`src/rtl/loop_cnt16.sv`:
```
// Two-level loop counter: the inner count reloads from a shadow register on expiry,
// and the outer count decrements once per completed inner pass.
//   state    | meaning
//   S_IDLE   | waiting for loads / start
//   S_INNER  | inner count decrements on step
//   S_RELOAD | one cycle: outer decrement, inner reload or finish
module loop_cnt16 #(
  parameter int WIDTH = 16
) (
  input  logic             clk,
  input  logic             resetl,
  input  logic             icount_ld,
  input  logic [WIDTH-1:0] icount_d,
  input  logic             ocount_ld,
  input  logic [WIDTH-1:0] ocount_d,
  input  logic             start,
  input  logic             step,
  input  logic             abort,
  output logic [WIDTH-1:0] icount,
  output logic [WIDTH-1:0] ocount,
  output logic             izero,
  output logic             ozero,
  output logic             busy,
  output logic             inner_done,
  output logic             done
);

  typedef enum logic [1:0] {
    S_IDLE   = 2'd0,
    S_INNER  = 2'd1,
    S_RELOAD = 2'd2
  } state_t;

  localparam logic [WIDTH-1:0] ONE = {{(WIDTH-1){1'b0}}, 1'b1};

  state_t           r_state, w_state_nxt;
  logic [WIDTH-1:0] r_icount, w_icount_nxt;
  logic [WIDTH-1:0] r_ireload, w_ireload_nxt;
  logic [WIDTH-1:0] r_ocount, w_ocount_nxt;
  logic             r_inner_done, w_inner_done_nxt;
  logic             r_done, w_done_nxt;
  logic             w_izero, w_ozero, w_load;

  assign w_izero = (r_icount == '0);
  assign w_ozero = (r_ocount == '0);
  assign w_load  = icount_ld | ocount_ld;

  always_ff @(posedge clk or negedge resetl) begin
    if (!resetl) begin
      r_state      <= S_IDLE;
      r_icount     <= '0;
      r_ireload    <= '0;
      r_ocount     <= '0;
      r_inner_done <= 1'b0;
      r_done       <= 1'b0;
    end else begin
      r_state      <= w_state_nxt;
      r_icount     <= w_icount_nxt;
      r_ireload    <= w_ireload_nxt;
      r_ocount     <= w_ocount_nxt;
      r_inner_done <= w_inner_done_nxt;
      r_done       <= w_done_nxt;
    end
  end

  always_comb begin
    w_state_nxt      = r_state;
    w_icount_nxt     = r_icount;
    w_ireload_nxt    = r_ireload;
    w_ocount_nxt     = r_ocount;
    w_inner_done_nxt = 1'b0;
    w_done_nxt       = 1'b0;
    case (r_state)
      S_IDLE: begin
        if (icount_ld) begin
          w_icount_nxt  = icount_d;
          w_ireload_nxt = icount_d;
        end
        if (ocount_ld) begin
          w_ocount_nxt = ocount_d;
        end
        // A start coinciding with a load is dropped so it never sees stale counts.
        if (start && !w_load) begin
          if (w_izero || w_ozero) begin
            w_done_nxt = 1'b1;
          end else begin
            w_state_nxt = S_INNER;
          end
        end
      end
      S_INNER: begin
        if (abort) begin
          w_state_nxt = S_IDLE;
        end else if (step && !w_izero) begin
          w_icount_nxt = r_icount - ONE;
          if (r_icount == ONE) begin
            w_inner_done_nxt = 1'b1;
            w_state_nxt      = S_RELOAD;
          end
        end
      end
      S_RELOAD: begin
        if (abort) begin
          w_state_nxt = S_IDLE;
        end else if (r_ocount <= ONE) begin
          w_ocount_nxt = '0;
          w_done_nxt   = 1'b1;
          w_state_nxt  = S_IDLE;
        end else begin
          w_ocount_nxt = r_ocount - ONE;
          w_icount_nxt = r_ireload;
          w_state_nxt  = S_INNER;
        end
      end
      default: begin
        w_state_nxt = S_IDLE;
      end
    endcase
  end

  assign icount     = r_icount;
  assign ocount     = r_ocount;
  assign izero      = w_izero;
  assign ozero      = w_ozero;
  assign busy       = (r_state != S_IDLE);
  assign inner_done = r_inner_done;
  assign done       = r_done;

endmodule

```
`config.mk`:
```
export PLATFORM = asap7
export DESIGN_NAME = loop_cnt16
export DESIGN_NICKNAME = d
export VERILOG_FILES = /design/src/rtl/loop_cnt16.sv
export SDC_FILE = /design/constraint.sdc
export NUM_CORES = 1
export LEC_CHECK = 0
export BUFFER_PORTS_ARGS = -buffer_cell BUFx2_ASAP7_75t_R
export CAP_MARGIN = 20
export CORE_ASPECT_RATIO = 0.6
export CORE_MARGIN = 1.5
export CORE_UTILIZATION = 25
export CORNER = TC
export DETAILED_ROUTE_END_ITERATION = 6
export GPL_ROUTABILITY_DRIVEN = 0
export REMOVE_ABC_BUFFERS = 1
export SKIP_LAST_GASP = 1
export SYNTH_ARGS = -nofsm -noshare
export SYNTH_HDL_FRONTEND = slang
export SYNTH_SLANG_ARGS = --single-unit
```
`constraint.sdc`:
```
# times in ps, capacitances in fF
create_clock -name clk -period 530 [get_ports clk]
set_clock_uncertainty 15 [all_clocks]
set_input_delay 132.5 -clock clk [delete_from_list [all_inputs] [get_ports clk]]
set_output_delay 132.5 -clock clk [all_outputs]
set_load 5 [all_outputs]
```
==> results of run 1 <==
-- cell families (layout without fill, tap and decap cells) --
| kind of cell | Yosys count | in the layout | synth area share |
|---|---|---|---|
| flops | 52 | 52 | 0.380 |
| compound gates | 144 | 144 | 0.304 |
| other cells | 1 | 52 | 0.000843 |
| simple gates | 124 | 124 | 0.231 |
| xor+xnor | 2 | 2 | 0.00618 |
| buf+inv | 69 | 130 | 0.0782 |
-- worst min-delay path by stage --
stage / start / end / slack [ps] / cells after the start
after detailed placement: ocount[6] / ocount[6] / 47 / 1
after global routing: ocount[6] / ocount[6] / 48 / 1
after global placement: ocount[6] / ocount[6] / 46 / 1
final: ocount[6] / ocount[6] / 46 / 1
after CTS: ocount[6] / ocount[6] / 46 / 1
after floorplan: ocount[6] / ocount[6] / 44 / 1
-- layout make-up --
| type | instances | area (sq um) | area share |
|---|---|---|---|
| Clock buffer | 7 | 0.787 | 0.0129 |
| Clock inverter | 1 | 0.0729 | 0.00120 |
| Inverter | 42 | 1.85 | 0.0304 |
| Multi-Input combinational cell | 270 | 28.1 | 0.460 |
| Sequential cell | 52 | 19.7 | 0.323 |
| Tap cell | 80 | 2.33 | 0.0383 |
| Tie cell | 52 | 2.27 | 0.0373 |
| Timing Repair Buffer | 80 | 5.90 | 0.0968 |
-- layout by cell type, fill, tap and decap left out, types with 2 or more instances in the layout --
cell / Yosys / layout
DFFASRHQNx1: 52 / 52
AOI21x1: 5 / 5
AO221x1: 3 / 3
AOI22x1: 2 / 2
AO22x1: 4 / 4
AND5x1: 3 / 3
OA21x2: 11 / 11
INVx1: 41 / 41
NOR2x1: 36 / 36
AND2x2: 11 / 11
AND4x1: 15 / 15
OAI22x1: 9 / 9
OAI21x1: 14 / 14
XNOR2x2: 2 / 2
AO32x1: 23 / 23
BUFx3: 3 / 5
OA211x2: 12 / 12
AOI211x1: 3 / 3
AND5x2: 2 / 2
NAND3x1: 2 / 2
BUFx4: 0 / 5
AND3x1: 30 / 30
NAND2x2: 2 / 2
TIEHIx1: 1 / 52
OA22x2: 3 / 3
OR2x2: 3 / 3
BUFx2: 21 / 76
AO21x1: 55 / 55
NAND2x1: 10 / 10
OR3x1: 7 / 7
-- routing by layer --
| metal | track usage | wire (microns) |
|---|---|---|
| M2 | 0.134 | 581 |
| M3 | 0.0945 | 595 |
| M4 | 0.0164 | 138 |
| M5 | 0.0220 | 76 |
| M6 | 0 | 0 |
| M7 | 0 | 0 |
-- worst reg2reg max path, stage by stage (launching register included) --
cell and delay, ps:
DFFASRHQNx1 77, AND5x1 50, AND4x1 62, OAI21x1 59
NAND2x2 79, OA21x2 44
-- through the flow --
stage | setup slack [ps] | power [mW] | util
2_1_floorplan | 3.08 | 0.498 | -
3_3_place_gp | 146 | 0.580 | 0.300
3_5_place_dp | 138 | 0.583 | 0.300
4_1_cts | 69.7 | 0.649 | 0.304
5_1_grt | 59.2 | 0.671 | 0.304
6_report | 71.8 | 0.646 | 0.304
-- registers in the layout, summed over array words and instances, names as in the netlist --
signal,count
r_ireload,16
done,1
r_state,2
ocount,16
inner_done,1
icount,16
-- power groups by stage --
stage / clock (mW) / sequential, mW / combinational, mW
6_report: 0.0664 / 0.239 / 0.340
5_1_grt: 0.0714 / 0.244 / 0.356
3_3_place_gp: 0 / 0.241 / 0.339
2_1_floorplan: 0 / 0.239 / 0.259
4_1_cts: 0.0686 / 0.239 / 0.342
3_5_place_dp: 0 / 0.242 / 0.341
==> results.md, run 1 <==
Clock tree:
- The root buffer cell chosen for the clock tree is BUFx4.
- The number of buffers created by CTS is 5.
- The count of H-tree levels built during CTS is 2.
- The post-cts gate resize count is 0.
- The later pin in the worst-skew pair is clocked with a latency of between 60 and 70 ps.
- The post-CTS setup-driven buffer insertion count is 0.
- TritonCTS built the clock tree.
- Counting along the longest clock path gives a buffer depth of 2.
- The total of hold buffers inserted after clock tree synthesis is 0.
- Clock tree synthesis found a total of 52 sinks.
- Clock-pin slew was measured on the worst setup and hold paths at about 30 ps.

Logic synthesis:
- The synthesized design contains between 50 and 60 register bits.
- In this run, distinct cell masters in the synthesized netlist total 35.
- Synthesis produced a netlist whose cell count is approximately 390.
- For this run, the number of Yosys warnings is 1.
- In this run the cell area of the synthesized design comes to about 52 sq um.
- After synthesis, the cell types taking the most area are DFFASRHQNx1 38%, AO21x1 9.3%, NOR2x1 6.1%.
- In the synthesized netlist the dominant register cell turns out to be DFFASRHQNx1.
- The share of synthesized area occupied by flip-flops and latches is 0.380.
- The largest area contributor in the netlist is DFFASRHQNx1.
- The average footprint of a synthesized cell is 0.132 sq um.
- The most numerous cell in the Yosys netlist is AO21x1.
- The share of synthesized area in the top cell type comes to 0.380.
- Counting instances in the post-synthesis netlist gives the leading cell types as 55 x AO21x1, 52 x DFFASRHQNx1, 41 x INVx1.
- In the synthesized netlist the async set-or-reset flop fraction comes to 1.00.

Critical path:
- The signal arrival time at the worst endpoint is roughly 310 ps.
- The minimum setup slack among reg-to-reg paths is approximately 130 ps.
- The critical path's largest stage delay is 77 ps.
- The standard cell with the maximum stage delay on the critical path is DFFASRHQNx1.
- The combined buffer and inverter count along the critical path is 1.
- The launching instance or port of the critical path is ocount[10].
- STA classifies the critical path endpoint as a primary output.
- In this run the worst setup path terminates at ozero.
- The family with the most delay on the worst path is simple AND/OR/NAND/NOR gates.
- The depth of the worst register-to-register path is 5.
- The worst register-to-register path begins at ocount[10].
- STA puts the critical path data required time at 383 ps.
- The classification of the worst setup path is reg -> out.
- The category of the worst setup path launch point is a flip-flop.
- The critical path goes through AND5x1 -> AND4x1 -> AND2x2 -> BUFx2.
- Of all nets on the critical path, the largest fanout is 8.
- The number of logic stages on the critical path including buffering is 4.
- The endpoint of the worst-slack reg-to-reg timing path is icount[10].

Pwr:
- The standby leakage power is between 30 and 40 nW.
- The clock power share is 0.103.
- The power density of the placed cells is 10600 nW/um^2.
- The switching power total is approximately 0.30 mW.
- The share of total power dissipated in combinational logic is 0.526.
- The largest vdd supply drop is between 1.5 and 2 mV.
- The share of total power dissipated in sequential elements is 0.371.
- Of the total power, the share spent switching nets is 0.468.
- The internal cell power is between 0.3 and 0.4 mW.

GRT:
- Entering global routing, the biggest net connects 53 pins.
- The number of global-route vias before repair was around 3800.
- Across every metal layer, demand over resource in global routing totals 0.0542.
- Global routing finished with a remaining overflow of 0.
- The first global-routing pass estimated around 2.1 mm of wire.

Placement:
- The count of buffers added on input and output ports is 75.
- The area of placed instances is ~60 sq um.
- The detailed-placement wirelength estimate is about 1 mm.
- The number of placed instances, taps included, is around 580.

Die:
- The number of top-level pins is 76.
- The die is approximately 22 microns wide.
- The floorplan has 40 rows.
- The floorplan step set the die height to ~14 microns.
- The initial core utilization is 0.259.
- The total die area is approximately 310 sq um.
- The total core area is ~200 sq um.

Route:
- The average wire length per cell after detail routing is 2.38 microns.
- For this run, design rule violations remaining after detail routing come to 0.
- The first routing iteration left approximately 130 violations.
- Across all layers, the routed design uses ~4400 vias.
- The total length of routed wires is approximately 1.4 mm.
- The detailed-routing iteration count for the pre-antenna-repair pass is 4.
- In this run the remaining antenna-violating nets after routing total 0.
- The post-detailed-route via-to-cell ratio is ~7.5.

Layout:
- The layout-stage area growth over the synthesis result is 17.6%.
- In the final layout, the share of cells above drive strength 1 is 0.270.
- After the last flow step, the layout net total stands at around 540.
- The area of all placed cells without fillers is between 60 and 70 sq um.
- The count of non-filler cells in the finished layout is about 600.
- The repair_antennas step left the layout with diodes totalling 0.
- The number of inserted filler cells in the final layout is 926.

Timing:
- The final period demand of the worst path is around 460 ps.
- The setup violation total in the final timing report is 0.
- Setup repair after global routing left no endpoint under its margin.
- For this run, the top clock speed supported by timing is 2180 MHz.
- Of the available clock period, the critical path in the final layout requires 0.864.
- The final hold violation count is 0.
- The total count of max-transition violations in the final report is 0.
- The transition time of the tightest slew-check pin is ~250 ps.
- The worst hold slack across all endpoints is 45.5 ps.
- The worst max-slew margin expressed relative to the limit is 0.208.
- The sum of negative setup slack is 0 ps.

Job:
- The max-cap violation count is 0.

Outcome:
- The run finished with clean final reports.

Min path:
- In this run the worst hold path is classified as reg -> reg.
No activity file was read; power rests on OpenSTA's default activity.
==> inputs of run 2 (changes only) <==
--- a/config.mk
+++ b/config.mk
@@ -9,10 +9,12 @@
 export CAP_MARGIN = 20
 export CORE_ASPECT_RATIO = 0.6
 export CORE_MARGIN = 1.5
-export CORE_UTILIZATION = 25
+export CORE_UTILIZATION = 62
 export CORNER = TC
+export CTS_BUF_LIST = BUFx2_ASAP7_75t_R BUFx4_ASAP7_75t_R BUFx8_ASAP7_75t_R
 export DETAILED_ROUTE_END_ITERATION = 6
 export GPL_ROUTABILITY_DRIVEN = 0
+export PLACE_DENSITY = 0.89
 export REMOVE_ABC_BUFFERS = 1
 export SKIP_LAST_GASP = 1
 export SYNTH_ARGS = -nofsm -noshare
==> results.md, run 2 (same netlist as run 1, synthesis figures left out) <==
Outcome:
- The run finished with clean final reports.

Clock tree:
- The post-CTS setup-driven buffer insertion count came to 0 (unchanged).
- The count of H-tree levels built during CTS is 2 (unchanged).
- The cell sitting at the root of the clock tree is a BUFx4.
- The number of clock sinks is 52 (unchanged).
- The post-cts gate resize count is 0 (unchanged).
- The worst-skew pair later-pin latency is 60 ps (about the same).
- The number of buffers on the longest clock path came to 2 (unchanged).
- The CTS clock-pin slew for the worst setup and hold paths was 29 ps (about the same).
- The number of buffers created by CTS was 5 (unchanged).
- The clock tree from TritonCTS is done.
- The total of hold buffers inserted after clock tree synthesis is 0 (unchanged).

Timing:
- The total count of max-transition violations in the final report came to 0 (unchanged).
- The worst max-slew margin expressed relative to the limit came to 0.253 (+0.0447).
- The final hold violation count is 0 (unchanged).
- The final period demand of the worst path is 457 ps (-0.928 ps).
- The transition time of the tightest slew-check pin came to 239 ps (-14.3 ps).
- The setup violation total in the final timing report was 0 (unchanged).
- Setup repair after global routing left no endpoint under its margin.
- The sum of negative setup slack is 0 ps (unchanged).
- The achievable clock frequency was 2190 MHz (+0.20%).
- The share of the clock period used by the worst path after layout was 0.863 (-0.00175).

Placement:
- The area of placed instances is 59.3 sq um (-1.5%).
- The detailed-placement wirelength estimate is 907 microns (-10%).
- The count of buffers inserted at the top-level ports came to 75 (unchanged).

GRT:
- The overall track demand over capacity in global routing is 0.101 (+0.0471).
- The total overflow reported by the global router came to 0 (unchanged).
- The global-route wire length before repair was 1.96 mm (-6.2%).
- The number of global-route vias before repair was 3872 (+2.6%).
- The pin count of the biggest net entering global routing is 53 (unchanged).

Pwr:
- The power density of the placed cells is 10700 nW/um^2 (+0.96%).
- The standby leakage power is 38.2 nW (-0.20%).
- The largest vdd supply drop is 3.11 mV (+59%).

Route:
- The post-detailed-route via-to-cell ratio is 7.99 (+6.9%).
- The number of DRC violations after detailed routing came to 0 (unchanged).
- The remaining antenna violation count is 0 (unchanged).
- The total number of vias is 4427 (+1.4%).
- The average wire length per cell after detail routing is 2.20 microns (-7.6%).
- The detailed-routing iteration count for the pre-antenna-repair pass is 4 (unchanged).
- The number of DRC violations after detailed-routing iteration 0 is 129 (+2.4%).
- The total length of routed wires is 1.22 mm (-12%).

Critical path:
- The critical path's largest stage delay is 77 ps (about the same).
- The combined buffer and inverter count along the critical path is 1 (unchanged).
- The classification of the worst setup path is reg -> out.
- The kind of cell with the highest combined delay along the critical path is simple AND/OR/NAND/NOR gates.
- The slowest stage of the critical path is the DFFASRHQNx1 cell.
- The signal arrival time at the worst endpoint is 310 ps (about the same).
- The critical register-to-register path startpoint is r_state[1].
- The minimum setup slack among reg-to-reg paths is 118 ps (-11 ps).
- The worst setup path is captured at a primary output.
- STA classifies the critical path startpoint as a flip-flop.
- The maximum net fanout on the critical path is 8 (unchanged).
- The endpoint of the worst-slack reg-to-reg timing path is ocount[8].
- The critical path data required time is 383 ps (about the same).
- The depth of the worst register-to-register path is 6 (+1).
- Walking the worst path, the cells encountered are AND5x1 -> AND4x1 -> AND2x2 -> BUFx2.

Min path:
- In this run the most critical hold path is launched from ocount[6].
- The min-delay analysis places its worst path in the category reg -> reg.
- The capture endpoint of the worst hold path is ocount[6].
- The worst hold path stage count came to 1 (unchanged).

Layout:
- The area of all placed cells without fillers is 60.1 sq um (-1.5%).
- The core utilization of the finished layout came to 0.756 (+0.452).
- The layout cell share with drive strength beyond 1 is 0.270 (unchanged).
- The library cells used most frequently in the layout, excluding fill and tap cells, are 77 x BUFx2, 55 x AO21x1, 52 x DFFASRHQNx1, 52 x TIEHIx1, 41 x INVx1.
- The most common library cell in the layout ignoring fill and taps is BUFx2.
- The net count of the finished layout is 542 (unchanged).
- The number of antenna cells inserted is 0 (unchanged).
- From synthesis to final layout, the design area changed by 15.9%.

Die:
- The vertical extent of the die is 10.1 microns (-29%).
- The number of top-level pins was 76 (unchanged).
- The chip width is 14.8 microns (-31%).
- The standard-cell row count is 25 (-38%).
- The initial core utilization was 0.653 (+0.394).
- The total core area is 79.5 sq um (-60%).
- The total die area is 149 sq um (-51%).

Job:
- The max-cap violation count is 0 (unchanged).
## run 2: cell count changes in the layout (fill, tap and decap cells not counted), sizes merged
cell / delta
BUF: +1
INV: -1
## run 2: where the power goes
| part | switching (mW) | internal, mW | total, mW |
|---|---|---|---|
| Sequential | 0.0640 | 0.175 | 0.239 |
| Clock | 0.0362 | 0.0272 | 0.0634 |
| Combinational | 0.199 | 0.140 | 0.340 |
## run 2: worst max-delay path by stage
stage | startpoint | cells past startpoint | end
final | ocount[10] | 4 | ozero
after CTS | ocount[10] | 4 | ozero
after global placement | r_state[1] | 6 | ocount[1]
after detailed placement | r_state[1] | 6 | ocount[8]
after floorplan | r_state[1] | 5 | ocount[1]
after global routing | ocount[10] | 4 | ozero
## run 2: area by class of cell
cell class	instances	area (sq um)
Multi-Input combinational cell	270	28.1
Sequential cell	52	19.7
Fill cell	398	19.4
Timing Repair Buffer	80	5.90
Tie cell	52	2.27
Inverter	42	1.85
Tap cell	50	1.46
Clock buffer	8	0.831
## run 2: routing by layer
| layer | wire (microns) | share of wire | vias to the layer above | global-route usage |
|---|---|---|---|---|
| M1 | - | - | 1591 | - |
| M2 | 392 | 0.32 | 2284 | 0.247 |
| M3 | 549 | 0.45 | 483 | 0.191 |
| M4 | 221 | 0.18 | 67 | 0.0330 |
| M5 | 55 | 0.045 | 2 | 0.0236 |
| M6 | 0 | 0 | 0 | 0 |
| M7 | 0 | 0 | - | 0 |
## run 2: stage by stage
step	worst slack (ps)	std cells	hold slack, ps	power [mW]
6_report	72.8	554	45.3	0.642
4_1_cts	75.7	554	45.7	0.640
2_1_floorplan	3.08	416	43.6	0.498
3_5_place_dp	132	546	46.8	0.580
3_3_place_gp	135	546	46.2	0.574
5_1_grt	65.8	554	47.6	0.663
